`src/rtl/sram_dump_tx.sv`:
```
// Streams a block of 16-bit SRAM words out of an 8N1 UART, low byte first.
// SRAM is read through a req/valid port owned by another block.
module sram_dump_tx #(
   parameter int unsigned CLK_FREQ = 100000000,
   parameter int unsigned ADDR_W   = 19,
   parameter int unsigned BAUD0    = 9600,
   parameter int unsigned BAUD1    = 19200,
   parameter int unsigned BAUD2    = 57600,
   parameter int unsigned BAUD3    = 115200
) (
   input  logic              clk,
   input  logic              rst,
   input  logic              start,
   input  logic [ADDR_W-1:0] base_addr,
   input  logic [ADDR_W-1:0] word_count,
   input  logic [1:0]        brate_selection,
   output logic              sram_req,
   output logic [ADDR_W-1:0] sram_addr,
   input  logic [15:0]       sram_rdata,
   input  logic              sram_valid,
   output logic              tx,
   output logic              busy,
   output logic              done
);

   localparam int unsigned DIV0 = CLK_FREQ / BAUD0;
   localparam int unsigned DIV1 = CLK_FREQ / BAUD1;
   localparam int unsigned DIV2 = CLK_FREQ / BAUD2;
   localparam int unsigned DIV3 = CLK_FREQ / BAUD3;
   localparam int unsigned DIV_A   = (DIV0 > DIV1) ? DIV0 : DIV1;
   localparam int unsigned DIV_B   = (DIV2 > DIV3) ? DIV2 : DIV3;
   localparam int unsigned DIV_MAX = (DIV_A > DIV_B) ? DIV_A : DIV_B;
   localparam int unsigned DIV_W   = $clog2(DIV_MAX + 1);

   typedef enum logic [2:0] {StIdle, StFetch, StSendLo, StSendHi, StFin} state_e;

   state_e            state_q, state_d;
   logic [ADDR_W-1:0] addr_q, addr_d;
   logic [ADDR_W-1:0] remain_q, remain_d;
   logic [DIV_W-1:0]  div_q, div_d;
   logic [DIV_W-1:0]  cnt_q, cnt_d;
   logic [3:0]        bit_q, bit_d;
   logic [15:0]       data_q, data_d;
   logic              tx_q, tx_d;

   logic [DIV_W-1:0]  sel_div;
   logic [7:0]        cur_byte;
   logic              bit_end;
   logic [ADDR_W-1:0] remain_dec;

   always_ff @(posedge clk or posedge rst) begin
      if (rst) begin
         state_q  <= StIdle;
         addr_q   <= '0;
         remain_q <= '0;
         div_q    <= '0;
         cnt_q    <= '0;
         bit_q    <= '0;
         data_q   <= '0;
         tx_q     <= 1'b1;
      end else begin
         state_q  <= state_d;
         addr_q   <= addr_d;
         remain_q <= remain_d;
         div_q    <= div_d;
         cnt_q    <= cnt_d;
         bit_q    <= bit_d;
         data_q   <= data_d;
         tx_q     <= tx_d;
      end
   end

   always_comb begin
      sel_div = DIV_W'(DIV0);
      unique case (brate_selection)
         2'b00: sel_div = DIV_W'(DIV0);
         2'b01: sel_div = DIV_W'(DIV1);
         2'b10: sel_div = DIV_W'(DIV2);
         2'b11: sel_div = DIV_W'(DIV3);
         default: sel_div = DIV_W'(DIV0);
      endcase
   end

   assign cur_byte   = (state_q == StSendHi) ? data_q[15:8] : data_q[7:0];
   assign bit_end    = (cnt_q == div_q - DIV_W'(1));
   assign remain_dec = remain_q - ADDR_W'(1);

   always_comb begin
      state_d  = state_q;
      addr_d   = addr_q;
      remain_d = remain_q;
      div_d    = div_q;
      cnt_d    = cnt_q;
      bit_d    = bit_q;
      data_d   = data_q;
      tx_d     = tx_q;

      unique case (state_q)
         StIdle: begin
            if (start) begin
               addr_d   = base_addr;
               remain_d = word_count;
               div_d    = sel_div;
               cnt_d    = '0;
               bit_d    = '0;
               state_d  = (word_count == '0) ? StFin : StFetch;
            end
         end
         StFetch: begin
            if (sram_valid) begin
               data_d  = sram_rdata;
               tx_d    = 1'b0;
               cnt_d   = '0;
               bit_d   = '0;
               state_d = StSendLo;
            end
         end
         StSendLo, StSendHi: begin
            if (!bit_end) begin
               cnt_d = cnt_q + DIV_W'(1);
            end else begin
               cnt_d = '0;
               if (bit_q == 4'd9) begin
                  // Stop bit finished: chain straight into the next frame or fetch.
                  bit_d = '0;
                  if (state_q == StSendLo) begin
                     tx_d    = 1'b0;
                     state_d = StSendHi;
                  end else begin
                     tx_d     = 1'b1;
                     remain_d = remain_dec;
                     addr_d   = addr_q + ADDR_W'(1);
                     state_d  = (remain_dec == '0) ? StFin : StFetch;
                  end
               end else begin
                  bit_d = bit_q + 4'd1;
                  tx_d  = (bit_q == 4'd8) ? 1'b1 : cur_byte[bit_q[2:0]];
               end
            end
         end
         StFin: begin
            state_d = StIdle;
         end
         default: state_d = StIdle;
      endcase
   end

   assign sram_req  = (state_q == StFetch);
   assign sram_addr = addr_q;
   assign tx        = tx_q;
   assign busy      = (state_q != StIdle);
   assign done      = (state_q == StFin);

endmodule

```
`config.mk`:
```
export PLATFORM = asap7
export DESIGN_NAME = sram_dump_tx
export DESIGN_NICKNAME = d
export VERILOG_FILES = /design/src/rtl/sram_dump_tx.sv
export SDC_FILE = /design/constraint.sdc
export NUM_CORES = 1
export LEC_CHECK = 0
export BUFFER_PORTS_ARGS = -buffer_cell BUFx2_ASAP7_75t_R
export CAP_MARGIN = 20
export CELL_PAD_IN_SITES_DETAIL_PLACEMENT = 1
export CELL_PAD_IN_SITES_GLOBAL_PLACEMENT = 2
export CORE_AREA = 0.8 0.8 15.2 15.4
export CORNER = BC
export CTS_CLUSTER_DIAMETER = 20
export DETAILED_ROUTE_END_ITERATION = 10
export DIE_AREA = 0 0 16 16.2
export PLACE_DENSITY_LB_ADDON = 0.1
export SYNTH_ARGS = -nofsm -noshare
export SYNTH_HDL_FRONTEND = slang
export SYNTH_SLANG_ARGS = --single-unit
```
`constraint.sdc`:
```
# times in ps, capacitances in fF
create_clock -name clk -period 340 [get_ports clk]
set_clock_uncertainty 15 [all_clocks]
set_input_delay 51 -clock clk [delete_from_list [all_inputs] [get_ports clk]]
set_output_delay 51 -clock clk [all_outputs]
set_load 2 [all_outputs]
```
==> Word level (Yosys, flattened, before mapping) <==
Index checks and enable logic that the tools add are counted.
{ "totals": {"ff_bits": 90, "latch_bits": 0, "ramBits": 0, "romBits": 0, "input_bits": 60, "out_inout_bits": 23, "elab_cells": 82, "memories": 0} }
{ "op_classes": {"addsub": 5, "n_mul": 0, "n_div": 0, "magnitude_cmp": 1, "eq_ne": 15, "shifts": 0, "muxes": 37, "bitwise_logic": 0, "reduce_logical": 16} }
{ "ops": {"columns": ["op", "count"], "rows": [
  ["19-bit two-way mux", 8],
  ["19-bit case mux with 2 select lines", 2],
  ["14-bit case mux with 4 select lines", 1],
  ["14-bit two-way mux", 3],
  ["14-bit case mux with 3 select lines", 1],
  ["19-bit zero test", 2],
  ["3-bit two-way mux", 7],
  ["19-bit by 1-bit adder with 19-bit output, second input constant", 1],
  ["19-bit by 1-bit subtractor with 19-bit output, second input constant", 1],
  ["4-bit two-way mux", 4],
  ["14-bit by 1-bit adder with 14-bit output, second input constant", 1],
  ["14-bit equality test", 1],
  ["14-bit by 1-bit subtractor with 14-bit output, second input constant", 1],
  ["4-bit case mux with 3 select lines", 1],
  ["3-bit case mux with 3 select lines", 1],
  ["4-bit equality test, second input constant", 2],
  ["8-bit two-way mux", 1],
  ["2-bit inequality test, second input constant", 4],
  ["4-bit AND reduction", 2],
  ["3-bit by 2-bit equality test with 1-bit output, second input constant", 2],
  ["1-bit two-way mux", 6],
  ["3-bit AND reduction", 2],
  ["3-bit nonzero test", 2],
  ["5-bit AND reduction", 1],
  ["14 further kinds", 17]
]} }

==> Depth between registers and ports, before layout <==
Gate-level depths: netlist of run 1.
{ "logic_depth": {"ltp_word": 8, "ltp_mapped": 9, "depth_no_buf": 7} }

==> Worst setup path after synthesis of run 1 <==
No wires, ideal clock.
{ "synth_path": {"path_kind": "reg-to-reg", "start": "reg div_q[4]", "end": "reg remain_q[12]", "setup_time_ps": 14.7, "t_arrival_ps": 270.0, "t_required_ps": 310.3, "path_slack_ps": 40.3, "stages_incl_launch_ff": 9, "n_path_buf": 1, "path_cell_list": "DFFASRHQNx1 > AND4x1 > AND5x1 > XNOR2x2 > AO211x2 > OR4x1 > NAND2x1 > BUFx3 > OA21x2"} }
{ "synth_between": {"elab_chain_len": 4} }
{ "synth_lines": {"columns": ["element", "line_no", "rtl"], "rows": [
  ["from (decl)", "40", "logic [DIV_W-1:0] div_q, div_d;"],
  ["from (signal assigned)", "65", "div_q <= div_d;"],
  ["14-bit by 1-bit subtractor with 14-bit output", "85", "assign bit_end = (cnt_q == div_q - DIV_W'(1));"],
  ["14-bit equality test", "85", null],
  ["2-bit inequality test (no source line)", null, null],
  ["5-bit AND reduction (no source line)", null, null],
  ["to (signal assigned)", "64", "remain_q <= remain_d;"],
  ["to (decl)", "39", "logic [ADDR_W-1:0] remain_q, remain_d;"]
]} }
No other way between the ends.
A chain may end at the register's enable or synchronous reset.

==> Worst setup path in the final report of run 1 <==
{ "layout_path": {"start": "reg div_q[4]", "end": "reg addr_q[16] (netlist: sram_addr[16])"} }
{ "layout_between": {"elab_chain_len": 4} }
{ "layout_lines": {"columns": ["element", "line_no", "rtl"], "rows": [
  ["14-bit by 1-bit subtractor with 14-bit output", "85", null],
  ["14-bit equality test", "85", null],
  ["2-bit inequality test (no source line)", null, null],
  ["5-bit AND reduction (no source line)", null, null],
  ["to (signal assigned)", "63", "addr_q <= addr_d;"],
  ["to (decl)", "38", "logic [ADDR_W-1:0] addr_q, addr_d;"]
]} }
No other way between the ends.

==> key figures, run 1 <==
Critical path
  • Setup CP Type: reg -> reg
  • Setup crit end kind: flop
  • Critical Path, Cell by Cell: AND4x1 -> AND5x1 -> XNOR2x2 -> AO211x2 -> OR4x1 -> BUFx6f -> OR4x1 -> AO32x1
  • Crit path max-delay family: simple AND/OR/NAND/NOR gates
  • CP Launch Type: flop
  • WP data required: 371 ps
  • R2R setup slack: 19 ps
  • Worst stage delay on the critical path: 60 ps
  • Critical Path Fanout Max: 40
  • Arrival time at the worst endpoint: 352 ps
  • CP bufs+invs: 1
  • Most frequent cell on the critical path: OR4x1
  • Slowest-stage cell, CP: DFFASRHQNx1

Clocking
  • CTS tree: done
  • Clock Tree Root: BUFx4
  • Latest clock arrival within the worst-skew pair: 49 ps
  • Worst-path clk slew: 20 ps
  • CTS resizes: 0
  • Htree depth: 3
  • Sink Count: 85
  • Clock buffer count from CTS: 9
  • CTS max path bufs: 2

Floorplan
  • Core area: 209 um2
  • Die Ht: 16.2 um
  • Initial Util: 0.379
  • Die W: 16 um
  • Io pins: 83
  • Row count: 54
  • Die area: 259 um2

Yosys
  • Synth top area share: 0.406
  • Most common cell in the netlist: DFFASRHQNx1
  • Top_reg_cell synth: DFFASRHQNx1
  • FFs w/ async S/R, synth: 1.00
  • Sequential area share after synthesis: 0.406
  • Syn Inst Count: 591
  • Synth cell types: 35
  • Commonest cells post-synth: DFFASRHQNx1, INVx1, NAND2x1
  • Largest area contributor in the netlist: DFFASRHQNx1
  • Cell Area, Synth: 79.3 um2
  • Number of synthesis warnings: 1
  • #FFs+latches synth: 85
  • Syn_area_per_cell: 0.134 um2
  • Largest cells by area after synthesis: DFFASRHQNx1, NAND2x1, AO21x1, INVx1, AO32x1

Drt
  • WL M2: 763 um
  • DR vias/cell: 7.32
  • 1st-iter DRT viols: 167
  • DR vias: 6430
  • DR WL/cell: 2.19 um
  • Routed wl M4: 110 um
  • Drt pass-1 iters: 4
  • Antenna Violating Nets Remaining: 0
  • DRC viols: 0
  • Routed wire length: 1920 um
  • M3 WL: 985 um

Final layout
  • Layout Nets: 825
  • N_diodes: 0
  • Area Overhead vs Synth: 18.5%
  • Final Core Density: 0.449
  • Share of cells above drive strength 1: 0.300
  • Post-route cell area: 94.0 um2

Place
  • # port buffers: 82
  • GPL Wtd Cong: 0.550
  • Detailed Place HPWL: 1360 um
  • Dpl cell area: 90.8 um2

Job
  • Max-cap viol count: 0

STA
  • WHS: 3.00 ps
  • Unrepaired setup endpoints after global routing: false
  • Slew headroom: 0.665
  • Worst-margin pin slew: 107 ps
  • Crit share post-route: 0.944
  • Final setup viols: 0
  • Peak Freq: 3110 MHz
  • Slew Limit Fails: 0
  • Final Critical Period: 321 ps
  • Setup TNS: 0 ps
  • Final hold vios: 0

Global route
  • Largest net degree at the start of global routing: 51
  • Grt ovf: 0
  • Vias in the first global route: 6359
  • Total GRT Usage: 0.0910
  • First-pass GRT wire length: 3090 um

Power
  • Pwr Total: 0.00110 W
  • Leakage: 47.9 nW
  • Maximum vdd ir drop: 3.22 mV
  • Power per cell area: 11700 nW/um2

Hold path
  • Hold Crit Class: in -> reg

Outcome
  • Outcome: completed
[worst register-to-register path: stages, from the launching register on]
cell and delay (ps):
DFFASRHQNx1 60, AND4x1 35, AND5x1 32, XNOR2x2 26, AO211x2 24, OR4x1 37, BUFx6f 25, OR4x1 42
AO32x1 23
[metal layers]
metal	share of wire	track usage	up-vias
M7	0	0	-
M6	0	0	0
M3	0.51	0.193	292
M5	0.032	0.0278	0
M2	0.40	0.204	3683
M4	0.057	0.0178	68
M1	-	-	2387
[registers in the layout, indices dropped and copies added (netlist names)]
signal     flops
state_q        3
data_q        16
bit_q          4
tx             1
sram_addr     19
cnt_q         14
remain_q      19
div_q          9
[where the power goes]
group | internal, W | switching [W] | total, W
Clock | 0.000117 | 0.000142 | 0.000259
Sequential | 0.000391 | 0.0000824 | 0.000473
Combinational | 0.000206 | 0.000161 | 0.000367
Total | 0.000714 | 0.000385 | 0.00110
[cell type report]
type / instances / area, um2
sequential: 85 / 32.2
fill: 1400 / 115
timing repair buffer: 111 / 8.43
multi-input combinational: 394 / 41.1
tie: 85 / 3.72
clock buffer: 12 / 1.50
clock inverter: 4 / 0.350
tap: 108 / 3.15
inverter: 79 / 3.47
[cell usage in the layout, fill, tap and decap left out, drive strengths merged]
cell         n
OR5          8
OR4         19
XNOR2       17
XOR2         4
AOI21        9
NAND2       48
AND4        13
NOR2        10
OR2          8
AND2        19
AND3        36
BUF        123
DFFASRHQN   85
AO22        13
OAI21        9
NAND3        1
AO32        28
OR3         36
AO211        1
OAI22        1
NOR3         3
INV         83
AO33         2
OA211       26
AO21        48
AND5         5
AO221        3
AOI221       2
TIEHI       85
AOI22        1
OA21        24
[per-stage QoR]
stage	setup WS, ps	instances
6_report	18.9	878
5_1_grt	16.5	878
4_1_cts	23.0	878
3_5_place_dp	26.0	844
3_3_place_gp	30.7	844
2_1_floorplan	40.3	675
[kinds of logic (layout without fill, tap and decap cells)]
family	Yosys count	count (layout)	share of synthesized area
and+or+nand+nor	206	206	0.244
AOI/OAI and AO/OA	167	167	0.232
buffers and inverters	111	206	0.0743
DFF	85	85	0.406
xor gates and xnor gates	21	21	0.0425
other	1	85	0.000552
[worst paths after layout]
path                                             from                   endpoint  depth (start not counted)
worst max-delay path             div_q[4]$_DFFE_PP0P_  sram_addr[16]$_DFFE_PP0P_                          8
worst min-delay path                   word_count[13]   remain_q[13]$_DFFE_PP0P_                          3
worst max register to register   div_q[4]$_DFFE_PP0P_  sram_addr[16]$_DFFE_PP0P_                          8
worst min register to register  div_q[12]$_DFFE_PP0P_      div_q[12]$_DFFE_PP0P_                          1
max in group asynchronous                         rst       cnt_q[9]$_DFFE_PP0P_                          4
min in group asynchronous                         rst      data_q[8]$_DFFE_PP0P_                          3
[timing repair]
item                                    in CTS  in global routing
setup buffers                                0                  0
hold endpoints to repair                    33                  0
endpoints found under the setup margin       0                  0
hold buffers                                18                  0
Power figures use the tool's default switching activity.
==> inputs of run 2 (changes only) <==
- clock period: 340 -> 310 ps (I/O delays scaled with it)
==> key figures, run 2 (synthesis results as in run 1) <==
Global route
  • Vias in the first global route: 6421
  • Total GRT Usage: 0.0923
  • Grt ovf: 0
  • Grt peak-use layer: M2
  • M3 capacity usage during global routing: 0.200
  • M2 Usage GRT: 0.200
  • GR Layer Usage M4: 0.0222
  • First-pass GRT wire length: 3110 um
  • Largest net degree at the start of global routing: 51

Final layout
  • Share of cells above drive strength 1: 0.314
  • Post-route cell area: 95.6 um2
  • Layout Nets: 841
  • Most frequent cells in the layout: BUFx2, DFFASRHQNx1, TIEHIx1, INVx1, NAND2x1
  • Most common cell after layout, fill and taps aside: BUFx2
  • Filler Cells Inserted: 1420
  • Area Overhead vs Synth: 20.6%
  • N_diodes: 0
  • Final cell count without fillers: 894

Drt
  • Antenna Violating Nets Remaining: 0
  • 1st-iter DRT viols: 122
  • DR vias/cell: 7.24
  • DR WL/cell: 2.20 um
  • DR vias: 6471
  • DRC viols: 0
  • Routed wire length: 1970 um
  • Drt pass-1 iters: 4

Clocking
  • Latest clock arrival within the worst-skew pair: 51 ps
  • CTS tree: done
  • Worst-path clk slew: 23 ps
  • Clock buffer count from CTS: 9
  • CTS max path bufs: 2
  • Sink Count: 85
  • Clock Tree Root: BUFx4
  • Htree depth: 3

Power
  • Sequential group share of total power: 0.418
  • Leakage: 49.8 nW
  • Net switching power: 0.000440 W
  • P_int: 0.000791 W
  • Maximum vdd ir drop: 2.79 mV
  • Switch share: 0.357
  • Clk pwr share: 0.236
  • Comb pwr share: 0.346
  • Power per cell area: 12900 nW/um2

Floorplan
  • Core area: 209 um2
  • Die Ht: 16.2 um
  • Io pins: 83
  • Die W: 16 um
  • Initial Util: 0.379
  • Die area: 259 um2
  • Row count: 54

STA
  • Peak Freq: 3270 MHz
  • Final setup viols: 0
  • Final hold vios: 0
  • Final Critical Period: 306 ps
  • WHS: 2.59 ps
  • Final WS setup: 4.22 ps
  • Setup TNS: 0 ps
  • Slew headroom: 0.632
  • Worst-margin pin slew: 118 ps
  • Crit share post-route: 0.986
  • Unrepaired setup endpoints after global routing: false
  • Slew Limit Fails: 0

Place
  • Detailed Place HPWL: 1410 um
  • Dpl cell area: 91.9 um2
  • GPL Wtd Cong: 0.579
  • Placed cells: 857
  • # port buffers: 82
  • Pre-CTS setup slack: 7.82 ps

Critical path
  • Critical Path Fanout Max: 40
  • Slowest-stage cell, CP: DFFASRHQNx1
  • Most frequent cell on the critical path: OR4x1
  • Setup CP Type: reg -> reg
  • CP Launch Type: flop
  • Worst stage delay on the critical path: 56 ps
  • Critical Path, Cell by Cell: AND4x1 -> AND5x1 -> XNOR2x2 -> AO211x2 -> OR4x1 -> BUFx10 -> OR4x1 -> AO32x1
  • WP data required: 341 ps
  • Setup crit end kind: flop
  • Arrival time at the worst endpoint: 337 ps

Outcome
  • Outcome: completed

Job
  • Max-cap viol count: 0

Hold path
  • Hold Crit Class: in -> reg
[run 2: changes by cell type in the layout (fill, tap and decap cells not counted), sizes merged]
cell / previous run / this run
CKINVDC: 0 / 1
BUF: 123 / 138
[run 2: layer usage]
| layer | wire length, um | up-vias |
|---|---|---|
| M3 | 1010 | 327 |
| M1 | - | 2419 |
| M7 | 0 | - |
| M5 | 62 | 0 |
| M4 | 130 | 82 |
| M6 | 0 | 0 |
| M2 | 762 | 3643 |
[run 2: final timing paths]
check                                      start                   endpoint  slack, ps  cells after the start
max                         div_q[5]$_DFFE_PP0P_  sram_addr[16]$_DFFE_PP0P_          4                      8
min                                base_addr[13]  sram_addr[13]$_DFFE_PP0P_          3                      3
max reg2reg                 div_q[5]$_DFFE_PP0P_  sram_addr[16]$_DFFE_PP0P_          4                      8
min reg2reg                div_q[12]$_DFFE_PP0P_      div_q[12]$_DFFE_PP0P_         30                      1
max in group asynchronous                    rst   remain_q[10]$_DFFE_PP0P_        204                      3
min in group asynchronous                    rst  sram_addr[18]$_DFFE_PP0P_          5                      2
[run 2: area by class of cell]
| cell class | instances | area (um2) | share of cell area |
|---|---|---|---|
| Inverter | 79 | 3.47 | 0.0363 |
| Timing Repair Buffer | 127 | 9.86 | 0.103 |
| Clock inverter | 5 | 0.685 | 0.00717 |
| Sequential cell | 85 | 32.2 | 0.337 |
| Multi-Input combinational cell | 394 | 41.1 | 0.430 |
| Tap cell | 108 | 3.15 | 0.0329 |
| Clock buffer | 11 | 1.39 | 0.0145 |
| Tie cell | 85 | 3.72 | 0.0389 |
[run 2: what timing repair did]
action | in CTS | in global routing
setup buffers | 0 | 1
hold buffers | 20 | 0
endpoints found under the setup margin | 0 | 3
gates resized for setup | 0 | 1
endpoints found under the hold margin | 20 | 0
[run 2: power groups by stage]
stage,registers [W],clock network (W),logic (W)
global route,0.000521,0.000305,0.000445
floorplan,0.000511,0,0.000340
detailed placement,0.000525,0,0.000417
CTS,0.000515,0.000296,0.000424
finish,0.000514,0.000291,0.000426
global placement,0.000523,0,0.000412
[run 2: stage by stage]
step | utilization | power [W]
after floorplan | - | 0.000852
final | 0.457 | 0.00123
after global placement | 0.439 | 0.000936
after global routing | 0.457 | 0.00127
after detailed placement | 0.439 | 0.000943
after CTS | 0.456 | 0.00123
[run 2: critical path, delay by kind of cell (launching register included)]
| family | cells | cell delay (ps) |
|---|---|---|
| compound gates | 2 | 41 |
| xor+xnor | 1 | 26 |
| buf+inv | 1 | 26 |
| flops | 1 | 56 |
| simple gates | 4 | 129 |
==> inputs of run 3 (changes only) <==
==> constraint.sdc (replaced) <==
# times in ps, capacitances in fF
create_clock -name clk -period 310 [get_ports clk]
set_clock_uncertainty 15 [all_clocks]
set_input_delay 15.5 -clock clk [delete_from_list [all_inputs] [get_ports clk]]
set_output_delay 15.5 -clock clk [all_outputs]
set_load 2 [all_outputs]
==> key figures, run 3 (synthesis results as in run 1) <==
Critical path
  • Setup crit end kind: flop
  • Setup CP Type: reg -> reg
  • CP Launch Type: flop
  • Slowest-stage cell, CP: DFFASRHQNx1
  • Critical Path Fanout Max: 40
  • R2R setup slack: 6 ps
  • Critical Path, Cell by Cell: AND4x1 -> AND5x1 -> XNOR2x2 -> AO211x2 -> OR4x1 -> BUFx10 -> AO221x1 -> BUFx2 -> OA21x2
  • Arrival time at the worst endpoint: 336 ps
  • WP data required: 342 ps
  • Worst stage delay on the critical path: 57 ps

Power
  • Sequential group share of total power: 0.391
  • Maximum vdd ir drop: 3.73 mV
  • Clk pwr share: 0.237
  • P_int: 0.000855 W
  • Power per cell area: 12100 nW/um2
  • Leakage: 58.9 nW
  • Net switching power: 0.000457 W
  • Switch share: 0.348
  • Pwr Total: 0.00131 W
  • Comb pwr share: 0.372

Clocking
  • Clock Tree Root: BUFx4
  • Latest clock arrival within the worst-skew pair: 50 ps
  • Clock buffer count from CTS: 9
  • CTS tree: done
  • Sink Count: 85
  • Htree depth: 3
  • Worst-path clk slew: 22 ps
  • CTS max path bufs: 2

Job
  • Max-cap viol count: 0

Final layout
  • Area Overhead vs Synth: 37.0%
  • Most common cell after layout, fill and taps aside: BUFx2
  • Layout Nets: 1017
  • Share of cells above drive strength 1: 0.440
  • N_diodes: 0
  • Most frequent cells in the layout: BUFx2, DFFASRHQNx1, TIEHIx1, INVx1, NAND2x1
  • Post-route cell area: 109 um2
  • Filler Cells Inserted: 1569

STA
  • Slew headroom: 0.647
  • Final hold vios: 0
  • Final Critical Period: 304 ps
  • Peak Freq: 3290 MHz
  • Worst-margin pin slew: 113 ps
  • WHS: 2.01 ps
  • Unrepaired setup endpoints after global routing: false
  • Setup TNS: 0 ps
  • Slew Limit Fails: 0
  • Final setup viols: 0
  • Crit share post-route: 0.982

Floorplan
  • Die W: 16 um
  • Core area: 209 um2
  • Die Ht: 16.2 um
  • Initial Util: 0.379
  • Row count: 54
  • Die area: 259 um2
  • Io pins: 83

Global route
  • Largest net degree at the start of global routing: 51
  • Grt ovf: 0
  • Total GRT Usage: 0.101
  • Vias in the first global route: 7277
  • First-pass GRT wire length: 3450 um

Place
  • GPL Wtd Cong: 0.579
  • Dpl cell area: 91.9 um2
  • Detailed Place HPWL: 1410 um
  • # port buffers: 82

Drt
  • Routed wl M4: 136 um
  • Drt pass-1 iters: 4
  • Routed wire length: 2200 um
  • DR vias/cell: 6.85
  • M3 WL: 1180 um
  • 1st-iter DRT viols: 150
  • Antenna Violating Nets Remaining: 0
  • DRC viols: 0
  • DR WL/cell: 2.05 um
  • DR vias: 7328
  • WL M2: 817 um

Hold path
  • Hold Crit Class: in -> reg

Outcome
  • Outcome: completed
## run 3: worst paths after layout
check	start	endpoint	cells past startpoint
worst max register to register	div_q[10]$_DFFE_PP0P_	sram_addr[9]$_DFFE_PP0P_	9
worst max-delay path	div_q[10]$_DFFE_PP0P_	sram_addr[9]$_DFFE_PP0P_	9
min in group asynchronous	rst	data_q[15]$_DFFE_PP0P_	7
worst min register to register	remain_q[15]$_DFFE_PP0P_	remain_q[15]$_DFFE_PP0P_	1
max in group asynchronous	rst	sram_addr[13]$_DFFE_PP0P_	8
worst min-delay path	word_count[12]	remain_q[12]$_DFFE_PP0P_	5
## run 3: layout make-up
type	count	area (um2)	area share
repair buffers	303	22.7	0.209
clock inverters	4	0.612	0.00564
clock buffers	12	1.62	0.0149
inverters	79	3.47	0.0320
flip-flops and latches	85	32.2	0.297
tie cells	85	3.72	0.0342
well taps	108	3.15	0.0290
multi-input cells	394	41.1	0.379
## run 3: power by group through the flow
stage	Sequential, W	Combinational (W)	Clock, W
after global placement	0.000523	0.000412	0
after global routing	0.000519	0.000510	0.000326
after floorplan	0.000511	0.000340	0
after detailed placement	0.000525	0.000417	0
final	0.000513	0.000488	0.000311
after CTS	0.000515	0.000472	0.000315
## run 3: worst max-delay path: cells and delay by family (launching register included)
kind,cells,cell delay (ps)
AND/OR/NAND/NOR,3,98
AO/OA/AOI/OAI,3,57
XOR/XNOR,1,26
flip-flops,1,57
buffers and inverters,2,39
## run 3: repair_timing
item	4_1_cts	5_1_grt
hold endpoints to repair	98	18
hold buffers	175	18
resized for setup	0	1
endpoints found under the setup margin	0	4
setup buffers	0	4
## run 3: through the flow
step / setup slack [ps] / cells / util
6_report: 5.68 / 1070 / 0.519
5_1_grt: 1.76 / 1070 / 0.519
4_1_cts: 4.66 / 1048 / 0.510
3_5_place_dp: 7.88 / 857 / 0.439
3_3_place_gp: 11.4 / 857 / 0.439
2_1_floorplan: 10.3 / 675 / -
## run 3: metal layers
| metal | GRT usage | part of all wire | vias to the layer above |
|---|---|---|---|
| M1 | - | - | 2771 |
| M2 | 0.217 | 0.37 | 4109 |
| M3 | 0.228 | 0.54 | 374 |
| M4 | 0.0154 | 0.062 | 74 |
| M5 | 0.0283 | 0.030 | 0 |
| M6 | 0 | 0 | 0 |
| M7 | 0 | 0 | - |
